[src/rtl/lsu_pkg.sv]
// Shared constants for the load/store unit: funct3 width codes, FSM encoding,
// default timeout, and request legality helpers.
package lsu_pkg;

  localparam logic [2:0] F3_B  = 3'b000;
  localparam logic [2:0] F3_H  = 3'b001;
  localparam logic [2:0] F3_W  = 3'b010;
  localparam logic [2:0] F3_BU = 3'b100;
  localparam logic [2:0] F3_HU = 3'b101;

  // funct3[1:0] carries the access size, funct3[2] selects zero-extension.
  localparam logic [1:0] SZ_B = 2'b00;
  localparam logic [1:0] SZ_H = 2'b01;
  localparam logic [1:0] SZ_W = 2'b10;

  localparam int unsigned DEFAULT_TIMEOUT_CYCLES = 255;

  typedef enum logic [1:0] {
    ST_IDLE   = 2'd0,
    ST_ACCESS = 2'd1,
    ST_RESP   = 2'd2
  } lsu_state_e;

  function automatic logic f3_illegal(input logic [2:0] f3, input logic is_store);
    return (f3 == 3'b011) || (f3 == 3'b110) || (f3 == 3'b111) || (is_store && f3[2]);
  endfunction

  function automatic logic f3_misaligned(input logic [2:0] f3, input logic [1:0] lo);
    return ((f3[1:0] == SZ_H) && lo[0]) || ((f3[1:0] == SZ_W) && (lo != 2'b00));
  endfunction

endpackage

[src/rtl/lsu_lane_align.sv]
// Combinational lane formatting: store byte enables and lane replication,
// load lane extraction with sign or zero extension.
module lsu_lane_align
  import lsu_pkg::*;
(
  input  logic [2:0]  i_funct3,
  input  logic [1:0]  i_addr_lo,
  input  logic [31:0] i_wdata,
  input  logic [31:0] i_rdata,
  output logic [3:0]  o_mask,
  output logic [31:0] o_wdata,
  output logic [31:0] o_rdata
);

  logic [7:0]  byte_sel;
  logic [15:0] half_sel;
  logic        sext;

  always_comb begin
    byte_sel = i_rdata[7:0];
    case (i_addr_lo)
      2'd0:    byte_sel = i_rdata[7:0];
      2'd1:    byte_sel = i_rdata[15:8];
      2'd2:    byte_sel = i_rdata[23:16];
      default: byte_sel = i_rdata[31:24];
    endcase
    half_sel = i_addr_lo[1] ? i_rdata[31:16] : i_rdata[15:0];
    sext     = ~i_funct3[2];
  end

  always_comb begin
    o_mask  = 4'b1111;
    o_wdata = i_wdata;
    o_rdata = i_rdata;
    case (i_funct3[1:0])
      SZ_B: begin
        o_mask  = 4'b0001 << i_addr_lo;
        o_wdata = {4{i_wdata[7:0]}};
        o_rdata = {{24{sext & byte_sel[7]}}, byte_sel};
      end
      SZ_H: begin
        // Halfword lane comes from addr[1] only; addr[0] is dropped here.
        o_mask  = i_addr_lo[1] ? 4'b1100 : 4'b0011;
        o_wdata = {2{i_wdata[15:0]}};
        o_rdata = {{16{sext & half_sel[15]}}, half_sel};
      end
      default: begin
        o_mask  = 4'b1111;
        o_wdata = i_wdata;
        o_rdata = i_rdata;
      end
    endcase
  end

endmodule

[src/rtl/load_store_unit.sv]
// RISC-V style load/store unit: IDLE -> ACCESS -> RESP with access timeout.
// Optional LSU_MISALIGN_TRAP_EN faults misaligned H/W accesses instead of issuing them.
module load_store_unit
  import lsu_pkg::*;
#(
  parameter int unsigned TIMEOUT_CYCLES = DEFAULT_TIMEOUT_CYCLES
) (
  input  logic        i_clk,
  input  logic        i_rst,
  input  logic        i_valid,
  output logic        o_ready,
  input  logic        i_load,
  input  logic        i_store,
  input  logic [2:0]  i_funct3,
  input  logic [31:0] i_addr,
  input  logic [31:0] i_wdata,
  output logic        o_mem_req,
  output logic        o_mem_we,
  output logic [31:0] o_mem_addr,
  output logic [31:0] o_mem_wdata,
  output logic [3:0]  o_mem_mask,
  input  logic        i_mem_ack,
  input  logic [31:0] i_mem_rdata,
  output logic        o_done,
  output logic [31:0] o_rdata,
  output logic        o_fault,
  output logic [1:0]  o_dbg_state
);

  // Handshake: a request transfers on a rising edge where i_valid && o_ready and
  // at least one of i_load/i_store is set; the memory side transfers on the edge
  // where o_mem_req && i_mem_ack, with request fields held stable until then.

  localparam int CNT_W = (TIMEOUT_CYCLES > 1) ? $clog2(TIMEOUT_CYCLES) : 1;

  lsu_state_e  state_q, state_d;
  logic [31:0] addr_q, addr_d;
  logic [31:0] wdata_q, wdata_d;
  logic [2:0]  funct3_q, funct3_d;
  logic        store_q, store_d;
  logic        fault_q, fault_d;
  logic [31:0] rdata_q, rdata_d;
  logic [CNT_W-1:0] cnt_q, cnt_d;

  logic        req_misalign;
  logic        req_bad;
  logic        timeout_hit;
  logic [3:0]  lane_mask;
  logic [31:0] lane_wdata;
  logic [31:0] lane_rdata;

`ifdef LSU_MISALIGN_TRAP_EN
  assign req_misalign = f3_misaligned(i_funct3, i_addr[1:0]);
`else
  assign req_misalign = 1'b0;
`endif

  assign req_bad     = f3_illegal(i_funct3, i_store) || req_misalign;
  assign timeout_hit = (TIMEOUT_CYCLES != 0) && (cnt_q == CNT_W'(TIMEOUT_CYCLES - 1));

  lsu_lane_align u_lane_align (
    .i_funct3  (funct3_q),
    .i_addr_lo (addr_q[1:0]),
    .i_wdata   (wdata_q),
    .i_rdata   (i_mem_rdata),
    .o_mask    (lane_mask),
    .o_wdata   (lane_wdata),
    .o_rdata   (lane_rdata)
  );

  always_comb begin
    state_d  = state_q;
    addr_d   = addr_q;
    wdata_d  = wdata_q;
    funct3_d = funct3_q;
    store_d  = store_q;
    fault_d  = fault_q;
    rdata_d  = rdata_q;
    cnt_d    = '0;
    case (state_q)
      ST_IDLE: begin
        if (i_valid && (i_load || i_store)) begin
          addr_d   = i_addr;
          wdata_d  = i_wdata;
          funct3_d = i_funct3;
          store_d  = i_store;
          fault_d  = req_bad;
          state_d  = req_bad ? ST_RESP : ST_ACCESS;
        end
      end
      ST_ACCESS: begin
        // Ack is checked first so an ack on the timeout cycle completes cleanly.
        if (i_mem_ack) begin
          state_d = ST_RESP;
          fault_d = 1'b0;
          if (!store_q) rdata_d = lane_rdata;
        end else if (timeout_hit) begin
          state_d = ST_RESP;
          fault_d = 1'b1;
        end else begin
          cnt_d = cnt_q + CNT_W'(1);
        end
      end
      ST_RESP: state_d = ST_IDLE;
      default: state_d = ST_IDLE;
    endcase
  end

  always_ff @(posedge i_clk) begin
    if (i_rst) begin
      state_q  <= ST_IDLE;
      addr_q   <= '0;
      wdata_q  <= '0;
      funct3_q <= '0;
      store_q  <= 1'b0;
      fault_q  <= 1'b0;
      rdata_q  <= '0;
      cnt_q    <= '0;
    end else begin
      state_q  <= state_d;
      addr_q   <= addr_d;
      wdata_q  <= wdata_d;
      funct3_q <= funct3_d;
      store_q  <= store_d;
      fault_q  <= fault_d;
      rdata_q  <= rdata_d;
      cnt_q    <= cnt_d;
    end
  end

  assign o_ready     = (state_q == ST_IDLE);
  assign o_mem_req   = (state_q == ST_ACCESS);
  assign o_mem_we    = (state_q == ST_ACCESS) && store_q;
  assign o_mem_addr  = {addr_q[31:2], 2'b00};
  assign o_mem_wdata = lane_wdata;
  assign o_mem_mask  = lane_mask;
  assign o_done      = (state_q == ST_RESP);
  assign o_fault     = (state_q == ST_RESP) && fault_q;
  assign o_rdata     = rdata_q;
  assign o_dbg_state = state_q;

endmodule

[config.mk]
export PLATFORM = ihp-sg13g2
export DESIGN_NAME = load_store_unit
export DESIGN_NICKNAME = d
export VERILOG_FILES = /design/src/rtl/lsu_pkg.sv /design/src/rtl/lsu_lane_align.sv /design/src/rtl/load_store_unit.sv
export SDC_FILE = /design/constraint.sdc
export NUM_CORES = 1
export LEC_CHECK = 0
export ABC_AREA = 1
export BUFFER_PORTS_ARGS = -buffer_cell sg13g2_buf_1
export CAP_MARGIN = 20
export CORE_MARGIN = 35
export CORE_UTILIZATION = 27
export DETAILED_ROUTE_END_ITERATION = 16
export PLACE_DENSITY = 0.53
export SLEW_MARGIN = 40
export SYNTH_ARGS = -nofsm -noshare
export SYNTH_HDL_FRONTEND = slang
export SYNTH_SLANG_ARGS = --single-unit
[constraint.sdc]
create_clock -name i_clk -period 2.7 [get_ports i_clk]
set_input_delay 0.54 -clock i_clk [delete_from_list [all_inputs] [get_ports i_clk]]
set_output_delay 0.54 -clock i_clk [all_outputs]
set_load 0.02 [all_outputs]
# After elaboration in Yosys (flattened, before gate mapping)
# Cells that the tools add are included.
# word_totals
input_bits	105
word_cells	58
ff_bits	111
output_inout_bits	107
# classes
n_reduce_logical	17
bitwise	5
addsub	1
n_eq_ne	11
shift	1
mux	15
# op_table
cell	count
32-bit case mux with 2 select lines	2
8-bit case mux with 3 select lines	1
16-bit 2-to-1 mux	1
8-bit by 1-bit adder with 8-bit output (second input constant)	1
8-bit == test (second input constant)	1
2-bit 2-to-1 mux	4
4-bit case mux with 2 select lines	1
2-bit by 1-bit == test with 1-bit output (second input constant)	3
3-bit == test (second input constant)	2
2-bit logical NOT	3
3-bit AND reduction	2
2-bit == test (second input constant)	2
1-bit logical AND	4
1-bit logical OR	4
4-bit 2-to-1 mux	1
2-bit case mux with 2 select lines	1
2-bit AND reduction	2
4-bit OR reduction	1
1-bit by 2-bit << shifter with 4-bit output (first input constant)	1
3-bit by 2-bit == test with 1-bit output (second input constant)	1
1-bit 2-to-1 mux	3
3-bit by 1-bit inequality test with 1-bit output (second input constant)	1
1-bit NOT	3
1-bit AND	2
3 further kinds	3

# Depth between registers and ports, before layout
# Gate-level depths: netlist of the first run.
# depth
depth_word	7
ltp_mapped	10
depth_no_buf	9

# Modules after synthesis
# A second synthesis of the first run with hierarchy kept.
# unflattened
cells_unflattened	769
area_unflattened_um2	10966.2
# by_module_without_submodules
module	cells_per_inst	seq_area_each_um2	area_each_um2	instances
load_store_unit	548	5437.8	9110.1	1
lsu_lane_align	221	0.0	1856.1	1

# Least setup slack after synthesis of the first run
# OpenSTA, ideal clock, no wires.
# synth_path
kind	register -> output
startpoint	reg funct3_q[1]
endpoint	out o_mem_wdata[14]
stages_incl_launch_ff	7
t_arrival_ns	0.863
setup_slack_ns	1.297
required_time_ns	2.160
n_path_buf	3
cell_sequence	dfrbpq_1 nor2_1 buf_1 buf_1 buf_2 nand2_1 o21ai_1
# synth_between
elab_chain_cells	2
elab_cells_between_ends	3
cone_classes	eq/ne: 1; mux: 1; reduce/logical: 1
# synth_lines
item	line	rtl
start, declared	load_store_unit.sv:39	logic [2:0] funct3_q, funct3_d;
start signal, assigned	load_store_unit.sv:123	funct3_q <= funct3_d;
2-bit by 1-bit == test with 1-bit output / 2-bit logical NOT (equally long branches)	lsu_lane_align.sv:35	case (i_funct3[1:0])
32-bit case mux with 2 select lines (*)	lsu_lane_align.sv:35	
end, declared	load_store_unit.sv:20	output logic [31:0] o_mem_wdata,
# Mark *: on every way between the ends. The rest lies on a longest branch, timed or not.

# Worst setup path in the final report of the first run
# Same ends and word-level chain as after synthesis.

==> results by group, run 1 <==
Critical path
  – Largest stage delay on the critical path: roughly 210 ps
  – Required time of the critical path: 2160 ps
  – Worst setup EP type: output port
  – Count of cells along the worst register-to-register path: 9
  – Reg-to-reg critical path endpoint: o_rdata[28]
  – Worst Setup Start Kind: flop
  – Launch point of the worst reg-to-reg path: o_dbg_state[0]
  – Arr. time, crit path: about 1400 ps
  – Slowest stage cell on the critical path: sg13g2_nor2_1
  – Dominant delay contributor by cell family on the critical path: buffers and inverters
  – CP max FO: 8
  – Cell occurring most often along the worst timing path: sg13g2_buf_1
  – Cell Chain, Critical Path: nor2_1 -> buf_1 -> buf_1 -> nand2_1 -> o21ai_1 -> buf_1
  – Minimum setup slack among reg-to-reg paths: around 1200 ps
  – Critical path buffer and inverter count: 3
  – Classification of the worst setup path: flop to output port

Synthesis
  – Mean instance size in the synthesized netlist: around 14 um^2
  – Proportion of synthesized chip area in sequential cells: 0.503
  – Netlist cell types: 25
  – Top cell types by occurrence after synthesis: 131 x sg13g2_inv_1, 126 x sg13g2_o21ai_1, 111 x sg13g2_dfrbpq_1
  – Count leader, synth: sg13g2_inv_1
  – FF+latch count, synth: 111
  – Synth Cell Area: 10800 um^2
  – Yosys top cell area share: 0.503
  – Predominant post-synthesis flop cell: sg13g2_dfrbpq_1
  – Dominant cells by area after synthesis: sg13g2_dfrbpq_1 50%, sg13g2_o21ai_1 11%, sg13g2_a21oi_1 8.6%
  – Number of instances in the synthesized netlist: between 700 and 800
  – Area leader, netlist: sg13g2_dfrbpq_1
  – Ys Warns: 1

Cells and area
  – Fin util: 0.349
  – Layout area overhead: 26.6%
  – Fill cell count: 2685
  – Reg area: between 5000 and 6000 um^2
  – Footprint of the multi-input gates: 3920 um^2
  – Count of nets after finishing: around 1200
  – Share of cells above drive strength 1: 0.0438
  – Area of all placed cells without fillers: ~14000 um^2
  – # diodes: 0

Placed design
  – IO buf count: roughly 210
  – Pre-CTS setup slack: approximately 880 ps
  – HPWL after detailed placement: approximately 27 mm
  – Placement Cell Area: about 13000 um^2
  – Routability cong.: approximately 0.57

Pwr
  – Switching component of the power: 0.941 mW
  – Part of the power in registers: 0.554
  – Total power per unit cell area: between 300 and 400 nW/um^2
  – Standby leakage power: around 1600 nW
  – Post-layout power: about 4.4 mW
  – Internal power component: about 3.4 mW
  – Share of total power consumed by net switching: 0.214
  – Worst voltage drop across the vdd grid: about 0.0051 V
  – Combinational Power Share: 0.132
  – Share of total power in the clock network: 0.315

CTS
  – CTS tree: built
  – Sinks on Clock Net: 111
  – Worst-skew pair later-pin latency: ~310 ps
  – Count of cells resized by post-cts repair: 0
  – Clock-pin slew on the worst setup and hold paths: approximately 30 ps
  – CTS H-Tree Depth: 4
  – TritonCTS Buffers: 17
  – Cts hold-fix bufs: 0
  – Clock root buffer: sg13g2_buf_8
  – Buffers from clock root to sink, at most: 2
  – # Post-CTS Setup Buffers: 0

STA
  – Fin. Hold Viols: 0
  – Maximum clock rate: 511 MHz
  – Number of slew-limit violations in the final report: 0
  – Worst slew margin: 0.881
  – Final clock period utilization by the worst path: 0.724
  – Setup ws final: about 740 ps
  – Final clock skew: roughly 11 ps
  – Minimum period implied by the final worst setup slack: ~2000 ps
  – RSZ-0062 raised after global routing: no
  – Pins over their fanout limit: 1
  – Transition time at the pin with the least slew margin: about 300 ps
  – Setup TNS after final layout: 0 ps
  – Number of setup violations in the final report: 0

Detailed routing
  – Vias after detailed routing: between 5000 and 6000
  – Detailed-route wire length per cell: about 29 um
  – Iteration-0 DRC Markers: between 200 and 250
  – Antenna violation net count after detailed routing: 0
  – Post-detailed-routing wire length: around 31 mm
  – Via-to-Cell Ratio: just over 5
  – TritonRoute pass-1 iters: 4
  – Drc violations: 0

Floorplanning
  – Die Y: about 270 um
  – Starting density of the core: 0.276
  – Tapcell Cnt: 0
  – Die footprint: 73000 um^2
  – Count of pins on the block boundary: approximately 210
  – Placeable Area: between 30000 and 40000 um^2
  – Die span in x: 270 um
  – Row Count: 52

Run status
  – Failing checks: max-fanout violations
  – Status: complete, but fails checks

Global route
  – Via count of the first global-routing pass: around 6000
  – Global route overflow: 0
  – Antenna violations before repair: 0
  – Maximum number of pins on one net before global-route repair: 17
  – Wire length of the first global-routing pass: about 45 mm
  – Total track usage: 0.0566

Min path
  – Cell depth of the worst min-delay path: 2
  – Hold crit path type: flop to flop
  – Hold wc startpoint: wdata_q[16]
  – Terminating pin of the worst hold path: wdata_q[16]

Flow run
  – Max Cap Violations: 0
-- cell type report --
cell class,instances,share of cell area
Clock buffer,17,0.0547
Clock inverter,1,0.000398
Inverter,134,0.0539
Multi-Input combinational cell,441,0.286
Sequential cell,111,0.397
Tie cell,113,0.0599
Timing Repair Buffer,278,0.147
-- worst max path at each step --
stage,startpoint,end,slack [ps],cells past startpoint
2_1_floorplan,funct3_q[1],o_mem_wdata[14],1300,6
3_3_place_gp,i_store,addr_q[19],900,9
3_5_place_dp,i_store,addr_q[23],880,9
4_1_cts,funct3_q[1],o_mem_wdata[10],680,6
5_1_grt,funct3_q[1],o_mem_wdata[29],560,6
6_report,funct3_q[1],o_mem_wdata[14],740,6
-- per-layer routing --
metal | wire (um) | track usage | share of wire | up-vias
Metal2 | 15900 | 0.130 | 0.51 | 2498
Metal4 | 582 | 0.00174 | 0.018 | 0
Metal1 | - | - | - | 3047
Metal5 | 0 | 0 | 0 | -
Metal3 | 15000 | 0.0982 | 0.48 | 68
-- flip-flops by register name (all words and copies together) (netlist names) --
register / flops
o_rdata: 32
addr_q: 32
o_dbg_state: 2
fault_q: 1
cnt_q: 8
funct3_q: 3
store_q: 1
wdata_q: 32
-- power groups by stage --
stage / Combinational (mW) / Sequential [mW] / Clock [mW]
after floorplan: 0.373 / 2.45 / 0
after global placement: 0.587 / 2.45 / 0
after detailed placement: 0.587 / 2.45 / 0
after CTS: 0.590 / 2.43 / 1.43
after global routing: 0.655 / 2.44 / 1.48
final: 0.577 / 2.43 / 1.38
-- cell families (layout without fill, tap and decap cells) --
| family | count (synthesis) | in the layout | share of synthesized area |
|---|---|---|---|
| xor+xnor | 1 | 1 | 0.00134 |
| other cells | 2 | 113 | 0.00134 |
| buf+inv | 221 | 430 | 0.133 |
| simple gates | 209 | 209 | 0.167 |
| compound gates | 231 | 231 | 0.195 |
| flops | 111 | 111 | 0.503 |
-- per-stage QoR --
stage | std cells | hold slack (ps)
global route | 1095 | 298
CTS | 1095 | 288
global placement | 1077 | 273
detailed placement | 1077 | 278
finish | 1095 | 284
floorplan | 886 | 260
-- placed cells by master (no fill, tap or decap) --
master and n:
sg13g2_nand2b_1 1, sg13g2_inv_1 132, sg13g2_nor2b_2 10, sg13g2_inv_4 1, sg13g2_o21ai_1 126, sg13g2_nor2_1 52
sg13g2_tielo 2, sg13g2_nor2_2 3, sg13g2_tiehi 111, sg13g2_buf_16 16, sg13g2_nand2_1 68, sg13g2_a21oi_1 103
sg13g2_buf_8 1, sg13g2_nor3_2 11, sg13g2_nand3_1 16, sg13g2_nor3_1 27, sg13g2_a21oi_2 1, sg13g2_buf_2 1
sg13g2_xor2_1 1, sg13g2_inv_2 2, sg13g2_buf_1 277, sg13g2_dfrbpq_1 111, sg13g2_a21o_1 1, sg13g2_nand2_2 2
sg13g2_and2_1 2, sg13g2_nor2b_1 17
-- tightest hold or removal path, cell delays in order, from the launching register on --
cell             delay (ps)
sg13g2_dfrbpq_1         180
sg13g2_inv_1             30
sg13g2_a21oi_1           40
No activity file was read; power rests on OpenSTA's default activity.
==> run 2, diff against run 1 <==
- clock period: 2.7 -> 1.8 ns (I/O delays scaled with it)
==> run 2 against run 1 <==
The flow still finishes with violations (max-fanout violations). Global-route usage hardly changed. Non-clock buffer count up 8. Cell count up 0.73%. Die area stayed put. Critical path depth unchanged. Sequential power increased by 50%. Worst setup slack lost 580 ps. Clock skew decreased by 7.5 ps. Combinational power increased by 53%. Routed wire length decreased by 1.1%. First-iteration DRC count increased by 17%. Count of clock-buffer cells in the layout is the same. Largest cell class unchanged.
==> results by group, run 2 (synthesis results as in run 1) <==
Global route
  – Busiest grt layer: Metal2 (unchanged)
  – Antenna violations before repair: 0 (unchanged)
  – Fraction of Metal4 tracks used by global routing: 0 (was 0.00174)
  – Metal2 GRT Util: 0.132 (was 0.130)
  – Metal3 track utilization from global routing: 0.0961 (was 0.0982)
  – Total track usage: 0.0562 (was 0.0566)
  – Via count of the first global-routing pass: 5836 (was 5956)
  – Global route overflow: 0 (unchanged)
  – Maximum number of pins on one net before global-route repair: 17 (unchanged)
  – Wire length of the first global-routing pass: 44.5 mm (was 45.0 mm)

STA
  – Minimum period implied by the final worst setup slack: 1640 ps
  – Final clock skew: 3.81 ps (was 11.3 ps)
  – Maximum clock rate: about 610 MHz
  – Final clock period utilization by the worst path: 0.911
  – Transition time at the pin with the least slew margin: 289 ps (was 298 ps)
  – Fin. Hold Viols: 0 (unchanged)
  – Number of setup violations in the final report: 0 (unchanged)
  – Pins over their fanout limit: 1 (unchanged)
  – Number of slew-limit violations in the final report: 0 (unchanged)
  – Worst slew margin: 0.885 (was 0.881)
  – RSZ-0062 raised after global routing: no (unchanged)
  – Final worst hold slack: 237 ps (was 284 ps)
  – Setup TNS after final layout: 0 ps (unchanged)

Floorplanning
  – Placeable Area: 39200 um^2 (unchanged)
  – Count of pins on the block boundary: 212 (unchanged)
  – Die footprint: 73000 um^2 (unchanged)
  – Starting density of the core: 0.276 (unchanged)
  – Tapcell Cnt: 0 (unchanged)
  – Die span in x: 270 um (unchanged)
  – Row Count: 52 (unchanged)
  – Die Y: 270 um (unchanged)

Pwr
  – Total power per unit cell area: 477 nW/um^2 (was 321 nW/um^2)
  – Worst voltage drop across the vdd grid: 0.00723 V (was 0.00513 V)
  – Standby leakage power: 1630 nW (about the same)

Flow run
  – Max Cap Violations: 0 (unchanged)

CTS
  – TritonCTS Buffers: 17 (unchanged)
  – CTS tree: built (unchanged)
  – Clock root buffer: sg13g2_buf_8 (unchanged)
  – Worst-skew pair later-pin latency: 300 ps (was 310 ps)
  – Sinks on Clock Net: 111 (unchanged)
  – Cts hold-fix bufs: 0 (unchanged)
  – # Post-CTS Setup Buffers: 0 (unchanged)
  – Buffers from clock root to sink, at most: 2 (unchanged)
  – CTS H-Tree Depth: 4 (unchanged)
  – Clock-pin slew on the worst setup and hold paths: 30 ps (about the same)

Critical path
  – Worst setup EP type: output port (unchanged)
  – Cell Chain, Critical Path: buf_1 -> buf_2 -> buf_2 -> nand2_1 -> o21ai_1 -> buf_1 (was nor2_1 -> buf_1 -> buf_1 -> nand2_1 -> o21ai_1 -> buf_1)
  – Count of cells along the worst register-to-register path: 8 (was 9)
  – Largest stage delay on the critical path: 210 ps (about the same)
  – Dominant delay contributor by cell family on the critical path: buffers and inverters (unchanged)
  – Arr. time, crit path: 1280 ps (was 1420 ps)
  – Critical path buffer and inverter count: 4 (was 3)
  – Slowest stage cell on the critical path: sg13g2_dfrbpq_1 (was sg13g2_nor2_1)
  – Required time of the critical path: 1440 ps (was 2160 ps)
  – Cell depth of the worst setup path: 6 (unchanged)
  – CP max FO: 8 (unchanged)
  – Classification of the worst setup path: flop to output port (unchanged)
  – Worst Setup Start Kind: flop (unchanged)

Cells and area
  – Layout area overhead: 27.6% (was 26.6%)
  – Count of nets after finishing: 1209 (was 1201)
  – Fill cell count: 2666 (was 2685)
  – Reg area: 5440 um^2 (unchanged)
  – # diodes: 0 (unchanged)
  – Share of cells above drive strength 1: 0.0508 (was 0.0438)
  – Most common cell after layout, fill and taps aside: sg13g2_buf_1 (unchanged)
  – Footprint of the multi-input gates: 3930 um^2 (was 3920 um^2)
  – Top library cells by usage in the layout, fill and taps aside: 278 x sg13g2_buf_1, 132 x sg13g2_inv_1, 126 x sg13g2_o21ai_1 (was 277 x sg13g2_buf_1, 132 x sg13g2_inv_1, 126 x sg13g2_o21ai_1)

Placed design
  – Routability cong.: 0.560 (was 0.566)
  – HPWL after detailed placement: 26.8 mm (was 27.1 mm)
  – IO buf count: 209 (unchanged)

Run status
  – Failing checks: max-fanout violations (unchanged)
  – Status: complete, but fails checks (unchanged)

Min path
  – Cell depth of the worst min-delay path: 3 (was 2)
  – Hold crit path type: primary input to flop (was flop to flop)

Detailed routing
  – Iteration-0 DRC Markers: 246 (was 210)
  – Antenna violation net count after detailed routing: 0 (unchanged)
  – Detailed-route wire length per cell: 28.2 um (was 28.8 um)
  – Post-detailed-routing wire length: 31.1 mm (was 31.5 mm)
  – Via-to-Cell Ratio: 5.04 (was 5.13)
  – Drc violations: 0 (unchanged)
  – Vias after detailed routing: 5563 (was 5613)
  – TritonRoute pass-1 iters: 4 (unchanged)
-- run 2: cell types whose count changed in the layout (fill, tap and decap cells not counted), sizes merged --
cell,previous run,this run
buf,295,303
-- run 2: cell type report --
class / count / area share
sequential: 111 / 0.394
multi-input combinational: 441 / 0.285
timing repair buffer: 286 / 0.154
tie: 113 / 0.0594
clock buffer: 17 / 0.0543
inverter: 134 / 0.0535
clock inverter: 1 / 0.000395
-- run 2: report_power, final --
part | switching (mW) | internal [mW]
clock network | 0.718 | 1.33
logic | 0.614 | 0.271
registers | 0.0682 | 3.58
-- run 2: worst paths after layout --
check	start	slack [ps]	end
max reg2reg	o_dbg_state[0]	390	o_rdata[28]
min	i_mem_rdata[4]	240	o_rdata[4]
min reg2reg	addr_q[16]	280	addr_q[16]
max	funct3_q[1]	160	o_mem_wdata[21]
-- run 2: repair_timing --
action,in CTS,in global routing
endpoints found under the setup margin,0,10
gates resized for setup,0,4
endpoints found under the hold margin,0,0
-- run 2: metrics by stage --
step	setup WS, ps	power [mW]	cells	util	area, um^2
after global routing	37.9	6.87	1103	0.352	13800
after global placement	290	4.57	1085	0.332	13000
final	160	6.58	1103	0.352	13800
after detailed placement	270	4.57	1085	0.332	13000
after CTS	18.7	6.66	1103	0.351	13800
after floorplan	577	4.23	886	-	11600
-- run 2: tightest hold or removal path, stage by stage --
cell and delay [ps]:
sg13g2_buf_1 50, sg13g2_nand2_1 40, sg13g2_a21oi_1 60
-- run 2: layer usage --
metal / up-vias / wire [um]
Metal5: - / 0
Metal4: 0 / 479
Metal3: 62 / 14800
Metal2: 2433 / 15900
Metal1: 3068 / -
==> run 3, diff against run 2 <==
- CELL_PAD_IN_SITES_DETAIL_PLACEMENT: unset -> 0
- CELL_PAD_IN_SITES_GLOBAL_PLACEMENT: unset -> 1
- PLACE_DENSITY: 0.53 -> 0.66
==> run 3 against run 2 <==
The run still ends with max-fanout violations unresolved. Sequential cell count unchanged. Non-clock buffer count grew 3. Utilization about the same. Sequential power about the same. Via count decreased by 1.3%. Critical endpoint is now o_mem_wdata[17].
==> results by group, run 3 (synthesis results as in run 1) <==
Detailed routing
  – Detailed-route wire length per cell: 27.8 um (was 28.2 um)
  – Vias after detailed routing: 5493 (was 5563)
  – Antenna violation net count after detailed routing: 0 (unchanged)
  – Post-detailed-routing wire length: 30.8 mm (was 31.1 mm)
  – Via-to-Cell Ratio: 4.97 (was 5.04)
  – Iteration-0 DRC Markers: 226 (was 246)
  – TritonRoute pass-1 iters: 4 (unchanged)
  – Drc violations: 0 (unchanged)

CTS
  – TritonCTS Buffers: 17 (unchanged)
  – Worst-skew pair later-pin latency: 300 ps (about the same)
  – Cts hold-fix bufs: 0 (unchanged)
  – Sinks on Clock Net: 111 (unchanged)
  – Clock-pin slew on the worst setup and hold paths: 30 ps (about the same)
  – Count of cells resized by post-cts repair: 0 (unchanged)
  – CTS H-Tree Depth: 4 (unchanged)
  – Clock root buffer: sg13g2_buf_8 (unchanged)
  – Buffers from clock root to sink, at most: 2 (unchanged)
  – # Post-CTS Setup Buffers: 0 (unchanged)
  – CTS tree: built (unchanged)

Floorplanning
  – Row Count: 52 (unchanged)
  – Starting density of the core: 0.276 (unchanged)
  – Die Y: 270 um (unchanged)
  – Placeable Area: 39200 um^2 (unchanged)
  – Tapcell Cnt: 0 (unchanged)
  – Die footprint: 73000 um^2 (unchanged)
  – Count of pins on the block boundary: 212 (unchanged)
  – Die span in x: 270 um (unchanged)

Run status
  – Status: complete, but fails checks (unchanged)
  – Failing checks: max-fanout violations (unchanged)

Placed design
  – HPWL after detailed placement: 26.7 mm (was 26.8 mm)
  – Dpl cells: 1088 (was 1085)
  – IO buf count: 209 (unchanged)
  – Routability cong.: 0.561 (was 0.560)

Flow run
  – Max Cap Violations: 0 (unchanged)

STA
  – Transition time at the pin with the least slew margin: 313 ps (was 289 ps)
  – RSZ-0062 raised after global routing: no (unchanged)
  – Maximum clock rate: 609 MHz (was 610 MHz)
  – Worst slew margin: 0.875 (was 0.885)
  – Final clock skew: 4.92 ps (was 3.81 ps)
  – Final clock period utilization by the worst path: 0.912 (was 0.911)
  – Number of setup violations in the final report: 0 (unchanged)
  – Minimum period implied by the final worst setup slack: 1640 ps (about the same)
  – Setup TNS after final layout: 0 ps (unchanged)
  – Pins over their fanout limit: 1 (unchanged)
  – Number of slew-limit violations in the final report: 0 (unchanged)
  – Fin. Hold Viols: 0 (unchanged)

Global route
  – Maximum number of pins on one net before global-route repair: 17 (unchanged)
  – Wire length of the first global-routing pass: 44.3 mm (was 44.5 mm)
  – Antenna violations before repair: 0 (unchanged)
  – Via count of the first global-routing pass: 5966 (was 5836)
  – Total track usage: 0.0556 (was 0.0562)
  – Global route overflow: 0 (unchanged)

Cells and area
  – Most common cell after layout, fill and taps aside: sg13g2_buf_1 (unchanged)
  – Count of nets after finishing: 1212 (was 1209)
  – # diodes: 0 (unchanged)
  – Top library cells by usage in the layout, fill and taps aside: 280 x sg13g2_buf_1, 132 x sg13g2_inv_1, 126 x sg13g2_o21ai_1 (was 278 x sg13g2_buf_1, 132 x sg13g2_inv_1, 126 x sg13g2_o21ai_1)
  – Number of cells in the finished layout apart from fillers: 1106 (was 1103)
  – Share of cells above drive strength 1: 0.0506 (was 0.0508)
  – Layout area overhead: 27.6% (about the same)

Critical path
  – Worst Setup Start Kind: flop (unchanged)
  – CP max FO: 8 (unchanged)
  – CP startpoint: funct3_q[1] (unchanged)
  – Arr. time, crit path: 1280 ps (about the same)
  – Classification of the worst setup path: flop to output port (unchanged)
  – Launch point of the worst reg-to-reg path: o_dbg_state[0] (unchanged)
  – Required time of the critical path: 1440 ps (about the same)
  – Worst setup EP type: output port (unchanged)

Min path
  – Hold wc startpoint: i_mem_rdata[1] (was i_mem_rdata[4])
  – Hold crit path type: primary input to flop (unchanged)

Pwr
  – Worst voltage drop across the vdd grid: 0.00858 V (was 0.00723 V)
  – Total power per unit cell area: 477 nW/um^2 (about the same)
  – Standby leakage power: 1630 nW (about the same)
-- run 3: cell count changes in the layout (fill, tap and decap cells not counted), sizes merged --
cell	delta
buf	+3
-- run 3: worst max-delay path: stages (launching register included) --
cell,delay [ps]
sg13g2_dfrbpq_1,230
sg13g2_buf_2,150
sg13g2_buf_2,140
sg13g2_buf_1,160
sg13g2_nand2_1,90
sg13g2_o21ai_1,50
sg13g2_buf_1,160
-- run 3: power breakdown --
part / internal, mW / switching, mW
sequential: 3.58 / 0.0671
clock: 1.33 / 0.719
combinational: 0.271 / 0.608
total: 5.18 / 1.39
-- run 3: routing by layer --
layer / vias to the layer above / track usage / routed length (um)
Metal1: 3064 / - / -
Metal2: 2376 / 0.127 / 15500
Metal3: 53 / 0.0977 / 14900
Metal4: 0 / 0 / 413
Metal5: - / 0 / 0
-- run 3: per-stage QoR --
stage	hold WS, ps	worst slack (ps)	power (mW)	instance area, um^2	util
final	229	158	6.58	13800	0.352
after global routing	207	2.11	6.86	13800	0.352
after CTS	207	16.4	6.65	13800	0.352
after detailed placement	276	230	4.57	13000	0.332
after global placement	272	244	4.57	13000	0.332
after floorplan	260	577	4.23	11600	-
-- run 3: layout make-up --
| cell class | instances | area [um^2] |
|---|---|---|
| multi-input cells | 441 | 3920 |
| fillers | 2653 | 25400 |
| flip-flops and latches | 111 | 5440 |
| clock inverters | 1 | 5.44 |
| clock buffers | 17 | 749 |
| tie cells | 113 | 820 |
| repair buffers | 289 | 2130 |
| inverters | 134 | 738 |
-- run 3: final timing paths --
check / end / slack, ps / cells after the start
worst min-delay path: o_rdata[1] / 230 / 3
worst min register to register: addr_q[26] / 280 / 2
worst max register to register: o_rdata[6] / 380 / 9
worst max-delay path: o_mem_wdata[17] / 160 / 6
